## config.mk

```make
export PLATFORM = asap7
export DESIGN_NAME = serial_host
export DESIGN_NICKNAME = d
export VERILOG_FILES = /design/src/rtl/serial_host.sv
export SDC_FILE = /design/constraint.sdc
export NUM_CORES = 1
export LEC_CHECK = 0
export BUFFER_PORTS_ARGS = -buffer_cell BUFx4_ASAP7_75t_R
export CAP_MARGIN = 20
export CELL_PAD_IN_SITES_DETAIL_PLACEMENT = 2
export CELL_PAD_IN_SITES_GLOBAL_PLACEMENT = 2
export CORE_ASPECT_RATIO = 0.5
export CORE_UTILIZATION = 27
export CORNER = WC
export CTS_BUF_LIST = BUFx2_ASAP7_75t_R BUFx4_ASAP7_75t_R BUFx8_ASAP7_75t_R
export CTS_CLUSTER_SIZE = 8
export DETAILED_ROUTE_END_ITERATION = 16
export PLACE_DENSITY_LB_ADDON = 0.2
export SYNTH_ARGS = -nofsm -noshare
export SYNTH_HDL_FRONTEND = slang
export SYNTH_SLANG_ARGS = --single-unit
```

## constraint.sdc

```tcl
# times in ps, capacitances in fF
create_clock -name clk -period 407 [get_ports clk]
set_clock_uncertainty 20 [all_clocks]
set_input_delay 20.35 -clock clk [delete_from_list [all_inputs] [get_ports clk]]
set_output_delay 20.35 -clock clk [all_outputs]
set_load 2 [all_outputs]
```

## src/rtl/serial_host.sv

```systemverilog
// serial_host: initiator side of the FT245-style byte protocol.
// Turns one register request into a command byte plus four data strobes
// (write bytes out or read bytes in, LSB first) and reports completion.
//
// Handshake: req is sampled only while idle (busy=0). Once accepted, the
// request fields are latched and further req/req_* activity is ignored
// until the cycle after the done pulse. done is a single-cycle pulse and
// rdata is valid from that cycle and held until the next read completes.
module serial_host #(
    parameter int unsigned GAP       = 2,
    parameter logic [3:0]  READ_CMD  = 4'hA,
    parameter logic [3:0]  WRITE_CMD = 4'h5
) (
    input  logic        clk,
    input  logic        reset,
    input  logic        req,
    input  logic        req_rw,
    input  logic [3:0]  req_adr,
    input  logic [31:0] req_wdata,
    output logic        busy,
    output logic        done,
    output logic [31:0] rdata,
    output logic        _ft_rxf,
    output logic        _ft_rd,
    output logic        _ft_wr,
    output logic [7:0]  ft_byte_out,
    input  logic [7:0]  ft_byte_in,
    output logic [2:0]  dbg_state
);

    // Writes need at least two quiet cycles after the last strobe so the
    // responder can commit; with GAP >= 2 the last gap already covers it.
    localparam int unsigned TAIL_CYC  = (GAP < 2) ? (2 - GAP) : 0;
    localparam logic [3:0]  GAP_LAST  = 4'(GAP - 1);
    localparam logic [3:0]  TAIL_LAST = (TAIL_CYC > 0) ? 4'(TAIL_CYC - 1) : 4'd0;

    typedef enum logic [2:0] {
        S_IDLE = 3'd0,
        S_CMD  = 3'd1,
        S_CGAP = 3'd2,
        S_STB  = 3'd3,
        S_SGAP = 3'd4,
        S_TAIL = 3'd5,
        S_DONE = 3'd6
    } state_e;

    state_e      state_q, state_d;
    logic        rw_q, rw_d;
    logic [3:0]  adr_q, adr_d;
    logic [31:0] wdata_q, wdata_d;
    logic [1:0]  idx_q, idx_d;
    logic [3:0]  cnt_q, cnt_d;
    logic [31:0] rbuf_q, rbuf_d;
    logic [31:0] rdata_q, rdata_d;
    logic        rxf_q, rxf_d;
    logic        rd_q, rd_d;
    logic        wr_q, wr_d;
    logic [7:0]  byte_q, byte_d;
    logic        busy_q, busy_d;
    logic        done_q, done_d;
    logic [1:0]  idx_inc;

    assign idx_inc = idx_q + 2'd1;

    // Next-state and next-output logic; strobes default high so every low
    // lasts exactly the one cycle it is requested for.
    always_comb begin
        state_d = state_q;
        rw_d    = rw_q;
        adr_d   = adr_q;
        wdata_d = wdata_q;
        idx_d   = idx_q;
        cnt_d   = cnt_q;
        rbuf_d  = rbuf_q;
        rdata_d = rdata_q;
        rxf_d   = 1'b1;
        rd_d    = 1'b1;
        wr_d    = 1'b1;
        byte_d  = byte_q;
        busy_d  = busy_q;
        done_d  = 1'b0;

        case (state_q)
            S_IDLE: begin
                busy_d = 1'b0;
                if (req) begin
                    rw_d    = req_rw;
                    adr_d   = req_adr;
                    wdata_d = req_wdata;
                    idx_d   = 2'd0;
                    rbuf_d  = 32'h0;
                    rxf_d   = 1'b0;
                    byte_d  = {req_adr, (req_rw ? WRITE_CMD : READ_CMD)};
                    busy_d  = 1'b1;
                    state_d = S_CMD;
                end
            end

            S_CMD: begin
                // Present write byte 0 for the whole command gap.
                cnt_d   = GAP_LAST;
                byte_d  = rw_q ? wdata_q[7:0] : 8'h00;
                state_d = S_CGAP;
            end

            S_CGAP: begin
                if (cnt_q == 4'd0) begin
                    state_d = S_STB;
                    rd_d    = rw_q;
                    wr_d    = !rw_q;
                end else begin
                    cnt_d = cnt_q - 4'd1;
                end
            end

            S_STB: begin
                // The next write byte goes out as soon as the strobe ends.
                cnt_d   = GAP_LAST;
                state_d = S_SGAP;
                if (rw_q && (idx_q != 2'd3)) begin
                    byte_d = wdata_q[{idx_inc, 3'b000} +: 8];
                end
            end

            S_SGAP: begin
                // Responder answers a read strobe one cycle later.
                if (!rw_q && (cnt_q == GAP_LAST)) begin
                    rbuf_d[{idx_q, 3'b000} +: 8] = ft_byte_in;
                end
                if (cnt_q == 4'd0) begin
                    if (idx_q == 2'd3) begin
                        if (rw_q && (TAIL_CYC != 0)) begin
                            cnt_d   = TAIL_LAST;
                            state_d = S_TAIL;
                        end else begin
                            done_d  = 1'b1;
                            byte_d  = 8'h00;
                            state_d = S_DONE;
                            if (!rw_q) begin
                                rdata_d = rbuf_d;
                            end
                        end
                    end else begin
                        idx_d   = idx_inc;
                        state_d = S_STB;
                        rd_d    = rw_q;
                        wr_d    = !rw_q;
                    end
                end else begin
                    cnt_d = cnt_q - 4'd1;
                end
            end

            S_TAIL: begin
                if (cnt_q == 4'd0) begin
                    done_d  = 1'b1;
                    byte_d  = 8'h00;
                    state_d = S_DONE;
                end else begin
                    cnt_d = cnt_q - 4'd1;
                end
            end

            S_DONE: begin
                busy_d  = 1'b0;
                state_d = S_IDLE;
            end

            default: begin
                state_d = S_IDLE;
            end
        endcase
    end

    // State and output registers; reset drops any transfer in flight.
    always_ff @(posedge clk) begin
        if (reset) begin
            state_q <= S_IDLE;
            rw_q    <= 1'b0;
            adr_q   <= 4'h0;
            wdata_q <= 32'h0;
            idx_q   <= 2'd0;
            cnt_q   <= 4'd0;
            rbuf_q  <= 32'h0;
            rdata_q <= 32'h0;
            rxf_q   <= 1'b1;
            rd_q    <= 1'b1;
            wr_q    <= 1'b1;
            byte_q  <= 8'h00;
            busy_q  <= 1'b0;
            done_q  <= 1'b0;
        end else begin
            state_q <= state_d;
            rw_q    <= rw_d;
            adr_q   <= adr_d;
            wdata_q <= wdata_d;
            idx_q   <= idx_d;
            cnt_q   <= cnt_d;
            rbuf_q  <= rbuf_d;
            rdata_q <= rdata_d;
            rxf_q   <= rxf_d;
            rd_q    <= rd_d;
            wr_q    <= wr_d;
            byte_q  <= byte_d;
            busy_q  <= busy_d;
            done_q  <= done_d;
        end
    end

    assign busy        = busy_q;
    assign done        = done_q;
    assign rdata       = rdata_q;
    assign _ft_rxf     = rxf_q;
    assign _ft_rd      = rd_q;
    assign _ft_wr      = wr_q;
    assign ft_byte_out = byte_q;
    assign dbg_state   = state_q;

endmodule

```

# Word-level counts from Yosys, hierarchy flattened
# Index checks and enable logic that the tools add are counted.
[word_totals]
register_bits = 119
out_inout_bits = 48
inputBits = 48
[classes]
n_eq_ne = 17
n_bitwise = 2
n_mux = 39
reduce_logical = 19
shifts = 3
add_sub_neg = 3
[ops]
columns = ["op", "n"]
rows = [
  ["2-to-1 mux 32 bit", 2],
  ["case mux 32 bit (2 select lines)", 1],
  ["2-to-1 mux 8 bit", 6],
  ["case mux 8 bit (5 select lines)", 1],
  ["bitwise mux 32 bit", 1],
  ["variable shift 8 x 7 -> 32 bit, first input constant", 1],
  ["indexed part select 32 x 6 -> 8 bit", 1],
  ["indexed part select 8 x 7 -> 32 bit", 1],
  ["inequality test 2 bit, second input constant", 9],
  ["case mux 3 bit (6 select lines)", 1],
  ["2-to-1 mux 3 bit", 5],
  ["AND reduction 4 bit", 3],
  ["2-to-1 mux 1 bit", 11],
  ["equality test 3 bit, second input constant", 3],
  ["2-to-1 mux 4 bit", 2],
  ["case mux 1 bit (2 select lines)", 4],
  ["case mux 4 bit (2 select lines)", 1],
  ["negator 5 -> 7 bit", 1],
  ["equality test 3 x 2 -> 1 bit, second input constant", 2],
  ["2-to-1 mux 2 bit", 3],
  ["AND reduction 2 bit", 3],
  ["AND reduction 6 bit", 1],
  ["nonzero test 2 bit", 3],
  ["nonzero test 5 bit", 1],
  ["other kinds (13)", 16],
]

# Longest topological paths before layout
# Gate-level depths: netlist of the first run.
[depth]
ltp_word = 5
ltp_mapped = 9

# Worst setup path before layout of the first run
# Ideal clock, no wire load.
[synth_timing]
path_kind = "register to register"
startpoint = "reg idx_q[1]"
endpoint = "reg rbuf_q[10]"
slack_ps = -33.0
arrival_time_ps = 392.4
path_stages_with_launch = 8
path_cell_list = "DFFHQNx1 -> BUFx3 -> NAND2x1 -> NOR2x2 -> BUFx6f -> OAI21x1 -> AO32x1 -> BUFx2"
[synth_via]
elab_chain_len = 5
word_cells_on_any_way = 6
cone_classes = "1 x add/sub; 2 x shift; 3 x mux"
[synth_rtl]
columns = ["element", "line", "rtl"]
rows = [
  ["start, declared", "51", "logic [1:0] idx_q, idx_d;"],
  ["start signal, assigned", "197", "idx_q <= idx_d;"],
  ["negator 5 -> 7 bit *", "128", "rbuf_d[{idx_q, 3'b000} +: 8] = ft_byte_in;"],
  ["indexed part select 8 x 7 -> 32 bit / variable shift 8 x 7 -> 32 bit (equally long branches)", "128", ""],
  ["bitwise mux 32 bit *", "128", ""],
  ["2-to-1 mux 32 bit *", "127", "if (!rw_q && (cnt_q == GAP_LAST)) begin"],
  ["case mux 32 bit (2 select lines) *", "83", "case (state_q)"],
  ["end signal, assigned", "199", "rbuf_q <= rbuf_d;"],
  ["end, declared", "53", "logic [31:0] rbuf_q, rbuf_d;"],
]
# Every way passes the cells marked *; elsewhere a longest branch is shown, timed or not.
# A chain may end at the register's enable or synchronous reset.

# Worst setup path after layout of the first run
[layout_timing]
startpoint = "reg cnt_q[1]"
endpoint = "reg rdata_q[14] (netlist: rdata[14])"
[layout_via]
elab_chain_len = 3
word_cells_on_any_way = 5
cone_classes = "1 x eq/ne; 1 x mux; 3 x reduce/logical"
[layout_rtl]
columns = ["element", "line", "rtl"]
rows = [
  ["start, declared", "52", "logic [3:0] cnt_q, cnt_d;"],
  ["start signal, assigned", "198", "cnt_q <= cnt_d;"],
  ["equality test 4 x 1 -> 1 bit", "127", ""],
  ["logical AND 1 bit", "127", ""],
  ["2-to-1 mux 32 bit", "127", ""],
  ["end signal, assigned", "200", "rdata_q <= rdata_d;"],
  ["end, declared", "54", "logic [31:0] rdata_q, rdata_d;"],
]
# Parallel ways exist; a longest one is shown, timed or not.

==> results of run 1 <==
-- path summary, 6_finish.rpt --
kind	from	endpoint	slack, ps	cells past startpoint
setup / recovery	cnt_q[1]	rdata[14]	-5	7
hold / removal	req	_ft_rxf	8	4
setup reg to reg	cnt_q[1]	rdata[14]	-5	7
hold reg to reg	ft_byte_out[1]	ft_byte_out[1]	72	1
-- stage by stage --
step	utilization	hold WS [ps]	cells
final	0.333	7.87	1013
after global routing	0.333	5.62	1013
after CTS	0.328	5.62	1000
after detailed placement	0.294	47.4	887
after global placement	0.294	47.4	887
after floorplan	-	34.4	749
-- layout make-up --
cell class                      count  area, µm²
Clock buffer                       26       4.24
Timing Repair Buffer              244       23.3
Tap cell                          121       3.53
Multi-Input combinational cell    421       43.3
Inverter                           76       3.51
Fill cell                        1901        227
Sequential cell                   119       34.7
Clock inverter                      6      0.467
-- power breakdown --
part	internal, mW	switching (mW)
Combinational	0.186	0.183
Sequential	0.344	0.0278
Clock	0.159	0.109
-- state kept, by name, indices dropped and copies added, names as in the netlist --
register	count
rbuf_q	32
rdata	32
wdata_q	32
ft_byte_out	8
cnt_q	4
dbg_state	3
idx_q	2
_ft_rd	1
_ft_rxf	1
_ft_wr	1
busy	1
done	1
rw_q	1
-- cell families after synthesis --
kind of cell,after synthesis,synth area share
xor+xnor,1,0.00172
flops,119,0.372
compound gates,206,0.252
buf+inv,210,0.168
simple gates,213,0.206
-- tightest hold or removal path: stages --
cell and delay [ps]:
BUFx4 30, NAND2x1 13, BUFx2 29, OR3x1 44
-- layer usage --
layer,track usage,share of wire
M6,0,0
M4,0.0168,0.035
M3,0.131,0.47
M7,0,0
M2,0.155,0.46
M5,0.0225,0.036
-- synthesized netlist by cell type, drive strengths merged --
cell and number:
AND4 4, INV 76, AO22 1, AOI22 1
AND5 1, OAI21 7, BUF 134, AO32 13
OAI22 24, NAND3 1, AO221 1, OR2 10
NAND2 94, NOR2 33, XOR2 1, OA21 21
AOI211 1, AND3 18, OA22 1, OA211 89
OR3 18, AND2 32, AO21 44, OR4 2
AOI221 2, DFFHQN 119, AOI21 1
-- what timing repair did --
action | 4_1_cts | 5_1_grt
hold buffers | 77 | 0
setup endpoints to repair | 78 | 105
gates cloned | 1 | 2
pin swaps | 12 | 8
setup buffers | 3 | 11
hold endpoints to repair | 48 | 0
gates resized for setup | 14 | 13
==> run summary, run 1 <==
OUTCOME
--------------------------------------------------------------------------------
Run status                                                          finished with violations
Violations in the final reports                                     negative setup slack

TIMING
--------------------------------------------------------------------------------
Final Max Slew Viols                                                           0
Fraction of the cycle the final worst path needs                            1.01
Number of hold violations in the final report                                  0
Final number of setup-violating endpoints                                     31
Actual transition at the worst max-transition pin                         117 ps
Time the worst path needs with I/O delays and setup                       412 ps
Final critical-path setup slack                                         -4.59 ps
Maximum frequency from static timing analysis                           2.43 GHz
RSZ-0062 raised after global routing                                        true
Normalized max-slew margin                                                 0.634
Total negative setup slack                                              -70.2 ps

DETAILED ROUTING
--------------------------------------------------------------------------------
First-pass iteration count of the detailed router                              2
# DRC                                                                          0
M3 wirelength from detailed routing                                      1090 µm
Remaining antenna violation count                                              0
Vias                                                                        6787
Detailed-routing wirelength on M2                                        1040 µm
Detail Route M4 WL                                                         80 µm
Total Routed Length                                                      2290 µm
Detailed-route vias per instance                                            6.70
Average wire per standard cell                                           2.26 µm
Number of DRC markers in iteration 0                                         171

CLOCK TREE
--------------------------------------------------------------------------------
Clock latency reported for the late side of the worst-skew pair            91 ps
CTS tree                                                                   built
Clock H-tree levels                                                            4
Clock-pin transition on the worst setup and hold timing paths              22 ps
Clock Tree Buf Depth                                                           2
Cell chosen for the clock root                                             BUFx8
CTS sink count                                                               119
Number of buffers created by CTS                                              17

SYNTHESIS
--------------------------------------------------------------------------------
Top-area cell type share of the netlist area                               0.372
Cell accounting for the most synthesized area                           DFFHQNx1
Synthesized flop and latch total                                             119
Distinct cells, synth                                                         36
Syn_nets                                                                     797
Top post-synthesis cells by area                                    DFFHQNx1, OA211x2, NAND2x1
Count of yosys warnings during synthesis                                       1
Cell area after synthesis                                               93.2 µm²
Post-Syn Area per Cell                                                 0.124 µm²
Part of the Yosys area used for sequential elements                        0.372
Cells after Synth                                                            749

WORST SETUP PATH
--------------------------------------------------------------------------------
Worst path most repeated cell                                            NAND2x1
Crit-path slowest cell                                                  DFFHQNx1
Delay of the slowest cell on the worst path                                99 ps
Cell type group with the largest total delay on the critical path   simple AND/OR/NAND/NOR gates
Worst EP required                                                         457 ps
Crit start category                                                     register
Critical path class                                                   reg -> reg
Data arrival time of the critical path                                    461 ps
WP buf/inv                                                                     2
Sequence of cells on the critical path                              NAND2x1, OR2x2, OR4x1, BUFx6f, BUFx12f, NAND2x1, OA211x2
Crit. End Element                                                       register
Largest fanout on the critical path                                           13

POWER
--------------------------------------------------------------------------------
Leakage                                                                  1710 nW
Total power draw                                                         1.01 mW
Total power per unit cell area                                       8930 nW/µm²
Worst IR drop on VDD                                                     2.81 mV

FLOORPLAN
--------------------------------------------------------------------------------
Horizontal extent of the die                                             28.3 µm
I/O Pins                                                                      96
Core Footprint                                                           340 µm²
# rows                                                                        48
Initial cell density of the core                                           0.274
DIE AREA                                                                 428 µm²
Height of the chip                                                       15.1 µm

PLACE
--------------------------------------------------------------------------------
Post-detailed-placement half-perimeter wirelength                        1630 µm
Number of buffers added on ports                                              95
Final GP Congestion                                                        0.532
Placed Area                                                              100 µm²
Post-placement setup slack                                              -10.6 ps

MIN PATH
--------------------------------------------------------------------------------
Class of the most critical hold timing path                            in -> reg

GRT
--------------------------------------------------------------------------------
Largest net degree at the start of global routing                             46
Global-route wire length before repair                                   3560 µm
Vias in the first global route                                              6693
Total routing usage reported by global routing                            0.0668
Overall overflow remaining after global route                                  0

CELLS AND AREA
--------------------------------------------------------------------------------
Most frequent cells in the layout                                   DFFHQNx1, BUFx2, BUFx4
Most common cell after layout, fill and taps aside                      DFFHQNx1
Fraction of layout cells with a size suffix above 1                        0.501
Non-Filler Cell Area, Final                                              113 µm²
Area growth from synthesis to layout                                       21.4%
N_diodes                                                                       0
Nets@finish                                                                  927

FLOW RUN
--------------------------------------------------------------------------------
Maxcap violations                                                              0

(Power assumes the default switching activity.)
==> inputs of run 2 (changes only) <==
CORE_UTILIZATION = 35   (was 27)
==> run summary, run 2 (same netlist as run 1, synthesis figures left out) <==
CELLS AND AREA
--------------------------------------------------------------------------------
Footprint of the flip-flops and latches                                 34.7 µm²   unchanged
N_diodes                                                                       0   unchanged
# fillers                                                                   1625   -15%
Fraction of layout cells with a size suffix above 1                        0.499   -0.00169
Nets@finish                                                                  921   -0.65%
Non-Filler Cell Area, Final                                              111 µm²   -1.9%
Most common cell after layout, fill and taps aside                      DFFHQNx1
Total area of multi-input combinational cells                           43.5 µm²   +0.47%
Most frequent cells in the layout                                   DFFHQNx1, BUFx2, BUFx4
Area growth from synthesis to layout                                       19.0%

GRT
--------------------------------------------------------------------------------
Vias in the first global route                                              6721   +0.42%
Overall overflow remaining after global route                                  0   unchanged
Total routing usage reported by global routing                            0.0831   +0.0163
Largest net degree at the start of global routing                             44   -4.3%
Global-route wire length before repair                                   3490 µm   -2.0%

WORST SETUP PATH
--------------------------------------------------------------------------------
Critical path class                                                   reg -> reg
Crit. End Element                                                       register
Largest fanout on the critical path                                            8   -5
WP buf/inv                                                                     2   unchanged
Delay of the slowest cell on the worst path                               105 ps   +6 ps
Crit-path slowest cell                                                  DFFHQNx1
Worst EP required                                                         470 ps   +13 ps
Crit start category                                                     register
Data arrival time of the critical path                                    480 ps   +19 ps
Cell type group with the largest total delay on the critical path   simple AND/OR/NAND/NOR gates
Sequence of cells on the critical path                              INVx5, OR4x1, BUFx3, OR3x1, OA21x2, OA211x2

FLOORPLAN
--------------------------------------------------------------------------------
I/O Pins                                                                      96   unchanged
Horizontal extent of the die                                             25.1 µm   -11%
DIE AREA                                                                 339 µm²   -21%
Core Footprint                                                           261 µm²   -23%
Height of the chip                                                       13.5 µm   -11%
# rows                                                                        42   -13%
Initial cell density of the core                                           0.357   +0.0832

POWER
--------------------------------------------------------------------------------
Total power per unit cell area                                       8860 nW/µm²   -0.87%
Total power draw                                                        0.983 mW   -2.8%
Proportion of power drawn by flip-flops and latches                        0.379   +0.011
Power share of the clock group                                             0.244   -0.022
Comb pwr share                                                             0.378   +0.011
Switching component of the power                                        0.318 mW   -0.63%
Worst IR drop on VDD                                                     3.71 mV   +32%
Net switching fraction of the power                                        0.324   +0.00698
Total internal power                                                    0.662 mW   -3.8%
Leakage                                                                  1680 nW   -1.5%

OUTCOME
--------------------------------------------------------------------------------
Violations in the final reports                                     negative setup slack
Run status                                                          finished with violations

PLACE
--------------------------------------------------------------------------------
Final GP Congestion                                                        0.555   +4.4%
Placed Area                                                             98.6 µm²   -1.4%
Post-detailed-placement half-perimeter wirelength                        1540 µm   -5.8%
Post-placement setup slack                                              -17.6 ps   -6.96 ps
Number of buffers added on ports                                              95   unchanged

TIMING
--------------------------------------------------------------------------------
Final number of setup-violating endpoints                                     37   +19%
Final critical-path setup slack                                         -9.94 ps   -5.35 ps
Time the worst path needs with I/O delays and setup                       417 ps   +5.35 ps
Final Max Slew Viols                                                           0   unchanged
Fraction of the cycle the final worst path needs                            1.02   +0.0131
RSZ-0062 raised after global routing                                        true
Total negative setup slack                                               -191 ps   -121 ps
Normalized max-slew margin                                                 0.562   -0.0721
Actual transition at the worst max-transition pin                         140 ps   +23.1 ps
Maximum frequency from static timing analysis                           2.40 GHz   -1.3%
Tightest hold margin                                                     8.07 ps   +0.195 ps
Number of hold violations in the final report                                  0   unchanged

DETAILED ROUTING
--------------------------------------------------------------------------------
Remaining antenna violation count                                              0   unchanged
Detail Route M4 WL                                                        121 µm   +51%
Vias                                                                        6754   -0.49%
Number of DRC markers in iteration 0                                         162   -5.3%
First-pass iteration count of the detailed router                              4   +2
Average wire per standard cell                                           2.31 µm   +1.9%
# DRC                                                                          0   unchanged
Detailed-route vias per instance                                            6.97   +4.0%
Total Routed Length                                                      2240 µm   -2.5%
M3 wirelength from detailed routing                                      1090 µm   about the same
Detailed-routing wirelength on M2                                         954 µm   -8.6%

FLOW RUN
--------------------------------------------------------------------------------
Maxcap violations                                                              0   unchanged

CLOCK TREE
--------------------------------------------------------------------------------
Clock latency reported for the late side of the worst-skew pair            92 ps   about the same
Clock Tree Buf Depth                                                           2   unchanged
CTS tree                                                                   built
Clock-pin transition on the worst setup and hold timing paths              21 ps   about the same
Number of buffers created by CTS                                              17   unchanged
CTS sink count                                                               119   unchanged
Clock H-tree levels                                                            4   unchanged
Cell chosen for the clock root                                             BUFx8

MIN PATH
--------------------------------------------------------------------------------
Class of the most critical hold timing path                            in -> reg

==> run 2: layer usage <==
metal | share of wire | GRT usage | up-vias
M1 | - | - | 2705
M4 | 0.054 | 0.0293 | 84
M3 | 0.49 | 0.164 | 245
M7 | 0 | 0 | -
M2 | 0.43 | 0.188 | 3720
M6 | 0 | 0 | 0
M5 | 0.034 | 0.0251 | 0
==> run 2: final timing paths <==
kind	from	to	slack [ps]	depth (start not counted)
max	rw_q	rdata[15]	-10	6
max reg2reg	rw_q	rdata[15]	-10	6
min	req	_ft_rxf	8	4
min reg2reg	ft_byte_out[1]	ft_byte_out[1]	76	1
==> run 2: repair_timing <==
item / in CTS / in global routing
pin swaps: 13 / 14
hold endpoints to repair: 48 / 0
endpoints found under the setup margin: 94 / 77
cloned: 4 / 1
resized for setup: 13 / 8
setup buffers: 6 / 7
hold buffers: 77 / 0
==> run 2: stage by stage <==
step,utilization,instances
2_1_floorplan,-,749
3_3_place_gp,0.378,843
3_5_place_dp,0.378,843
4_1_cts,0.421,961
5_1_grt,0.425,969
6_report,0.425,969
==> run 2: area by class of cell <==
| class | instances | area share |
|---|---|---|
| multi-input combinational | 421 | 0.392 |
| sequential | 119 | 0.313 |
| timing repair buffer | 238 | 0.204 |
| inverter | 76 | 0.0317 |
| clock buffer | 21 | 0.0313 |
| tap | 84 | 0.0221 |
| clock inverter | 10 | 0.00591 |
==> run 2: worst min-delay path: cells and delay by family <==
| kind | cells | cell delay [ps] |
|---|---|---|
| buffers and inverters | 2 | 61 |
| AND/OR/NAND/NOR | 2 | 58 |
==> run 2: power by group through the flow <==
stage / combinational, mW / clock, mW / sequential [mW]
final: 0.371 / 0.239 / 0.372
after global routing: 0.391 / 0.255 / 0.374
after CTS: 0.364 / 0.244 / 0.372
after detailed placement: 0.345 / 0 / 0.381
after global placement: 0.343 / 0 / 0.382
after floorplan: 0.312 / 0 / 0.376
==> inputs of run 3 (changes only) <==
RECOVER_POWER = 100   (was not set)
SKIP_LAST_GASP = 1   (was not set)
==> run summary, run 3 (same netlist as run 1, synthesis figures left out) <==
CLOCK TREE
------------------------------------------------------------------------------
Clock Tree Buf Depth                                                         2   unchanged
CTS sink count                                                             119   unchanged
Clock-pin transition on the worst setup and hold timing paths            22 ps   about the same
Clock latency reported for the late side of the worst-skew pair          92 ps   about the same
Clock H-tree levels                                                          4   unchanged
Number of buffers created by CTS                                            17   unchanged
CTS tree                                                                 built
Cell chosen for the clock root                                           BUFx8

FLOORPLAN
------------------------------------------------------------------------------
Horizontal extent of the die                                           25.1 µm   unchanged
Core Footprint                                                         261 µm²   unchanged
# rows                                                                      42   unchanged
DIE AREA                                                               339 µm²   unchanged
Initial cell density of the core                                         0.357   unchanged
I/O Pins                                                                    96   unchanged
Height of the chip                                                     13.5 µm   unchanged

WORST SETUP PATH
------------------------------------------------------------------------------
Largest fanout on the critical path                                          7   -1
Launch point of the worst path                                    dbg_state[0]
Crit. End Element                                                     register
Worst EP required                                                       458 ps   -12 ps
Crit Reg-Reg Startpoint                                           dbg_state[0]
Crit start category                                                   register
Data arrival time of the critical path                                  468 ps   -12 ps
Critical path class                                                 reg -> reg

DETAILED ROUTING
------------------------------------------------------------------------------
Detailed-route vias per instance                                          6.92   -0.67%
Detail Route M4 WL                                                      121 µm   unchanged
Number of DRC markers in iteration 0                                       139   -14%
Remaining antenna violation count                                            0   unchanged
M3 wirelength from detailed routing                                    1090 µm   +0.18%
First-pass iteration count of the detailed router                            3   -1
Vias                                                                      6709   -0.67%
Average wire per standard cell                                         2.30 µm   -0.13%
Detailed-routing wirelength on M2                                       950 µm   -0.42%
# DRC                                                                        0   unchanged
Total Routed Length                                                    2230 µm   -0.13%

POWER
------------------------------------------------------------------------------
Total internal power                                                  0.661 mW   -0.25%
Worst IR drop on VDD                                                   3.68 mV   -0.98%
Proportion of power drawn by flip-flops and latches                      0.380   about the same
Comb pwr share                                                           0.376   -0.002
Power share of the clock group                                           0.245   about the same
Leakage                                                                1670 nW   -0.50%
Switching component of the power                                      0.318 mW   -0.20%
Net switching fraction of the power                                      0.324   about the same
Total power per unit cell area                                     8860 nW/µm²   about the same
Total power draw                                                      0.980 mW   -0.23%

CELLS AND AREA
------------------------------------------------------------------------------
N_diodes                                                                     0   unchanged
# fillers                                                                 1627   +0.12%
Nets@finish                                                                921   unchanged
Area growth from synthesis to layout                                     18.8%
Most frequent cells in the layout                                 DFFHQNx1, BUFx2, BUFx4
Non-Filler Cell Area, Final                                            111 µm²   -0.24%
Most common cell after layout, fill and taps aside                    DFFHQNx1
Final standard cell utilization of the core                              0.424   -0.00101
Fraction of layout cells with a size suffix above 1                      0.496   -0.00339

TIMING
------------------------------------------------------------------------------
Normalized max-slew margin                                               0.555   -0.00730
Final Max Slew Viols                                                         0   unchanged
Total negative setup slack                                             -215 ps   -24.3 ps
Final critical-path setup slack                                       -10.6 ps   -0.622 ps
Number of hold violations in the final report                                0   unchanged
Final number of setup-violating endpoints                                   45   +22%
Maximum frequency from static timing analysis                         2.39 GHz   -0.15%
Fraction of the cycle the final worst path needs                          1.03   +0.00153
Time the worst path needs with I/O delays and setup                     418 ps   +0.622 ps
RSZ-0062 raised after global routing                                      true
Actual transition at the worst max-transition pin                       142 ps   +2.34 ps

GRT
------------------------------------------------------------------------------
Overall overflow remaining after global route                                0   unchanged
Global-route wire length before repair                                 3490 µm   unchanged
Vias in the first global route                                            6721   unchanged
Total routing usage reported by global routing                          0.0831   unchanged
Largest net degree at the start of global routing                           44   unchanged

OUTCOME
------------------------------------------------------------------------------
Violations in the final reports                                   negative setup slack
Run status                                                        finished with violations

PLACE
------------------------------------------------------------------------------
Number of buffers added on ports                                            95   unchanged
Post-detailed-placement half-perimeter wirelength                      1540 µm   unchanged
Placed Area                                                           98.6 µm²   unchanged
Post-placement setup slack                                            -17.6 ps   unchanged
Final GP Congestion                                                      0.555   unchanged

FLOW RUN
------------------------------------------------------------------------------
Maxcap violations                                                            0   unchanged

MIN PATH
------------------------------------------------------------------------------
Class of the most critical hold timing path                          in -> reg
HP Start                                                                   req

[run 3: worst max-delay path: stages (launching register included)]
cell	delay, ps
DFFHQNx1	93
BUFx2	55
NAND2x1	47
OR2x2	46
AO221x1	56
AND3x1	45
OA21x2	32
[run 3: layout make-up]
cell class / count / area, µm² / area share
Sequential cell: 119 / 34.7 / 0.314
Clock buffer: 21 / 3.47 / 0.0314
Clock inverter: 10 / 0.656 / 0.00593
Tap cell: 84 / 2.45 / 0.0221
Timing Repair Buffer: 238 / 22.5 / 0.203
Inverter: 76 / 3.51 / 0.0317
Multi-Input combinational cell: 421 / 43.4 / 0.392
[run 3: timing repair]
action | 4_1_cts | 5_1_grt
hold endpoints to repair | 48 | 0
pin swaps | 13 | 14
setup buffers | 6 | 7
resized for setup | 12 | 6
hold buffers | 77 | 0
endpoints found under the setup margin | 94 | 77
cloned | 4 | 1
[run 3: per-stage QoR]
step / std cells / hold WS [ps]
after floorplan: 749 / 34.4
after global placement: 843 / 44.8
after detailed placement: 843 / 45.1
after CTS: 961 / 3.66
after global routing: 969 / 4.32
final: 969 / 7.77
[run 3: path summary, 6_finish.rpt]
check | end | slack, ps | cells after the start
setup / recovery | cnt_q[2] | -11 | 6
hold / removal | _ft_rxf | 8 | 4
setup reg to reg | cnt_q[2] | -11 | 6
hold reg to reg | ft_byte_out[1] | 76 | 1
[run 3: power groups by stage]
stage                     logic (mW)  registers [mW]  clock network, mW
after floorplan                0.312           0.376                  0
after detailed placement       0.345           0.381                  0
after global placement         0.343           0.382                  0
final                          0.369           0.372              0.240
after global routing           0.389           0.374              0.255
after CTS                      0.364           0.372              0.244
[run 3: layer usage]
metal	up-vias	part of all wire	global-route usage
M1	2705	-	-
M2	3685	0.43	0.188
M3	237	0.49	0.164
M4	82	0.054	0.0293
M5	0	0.033	0.0251
M6	0	0	0
M7	-	0	0
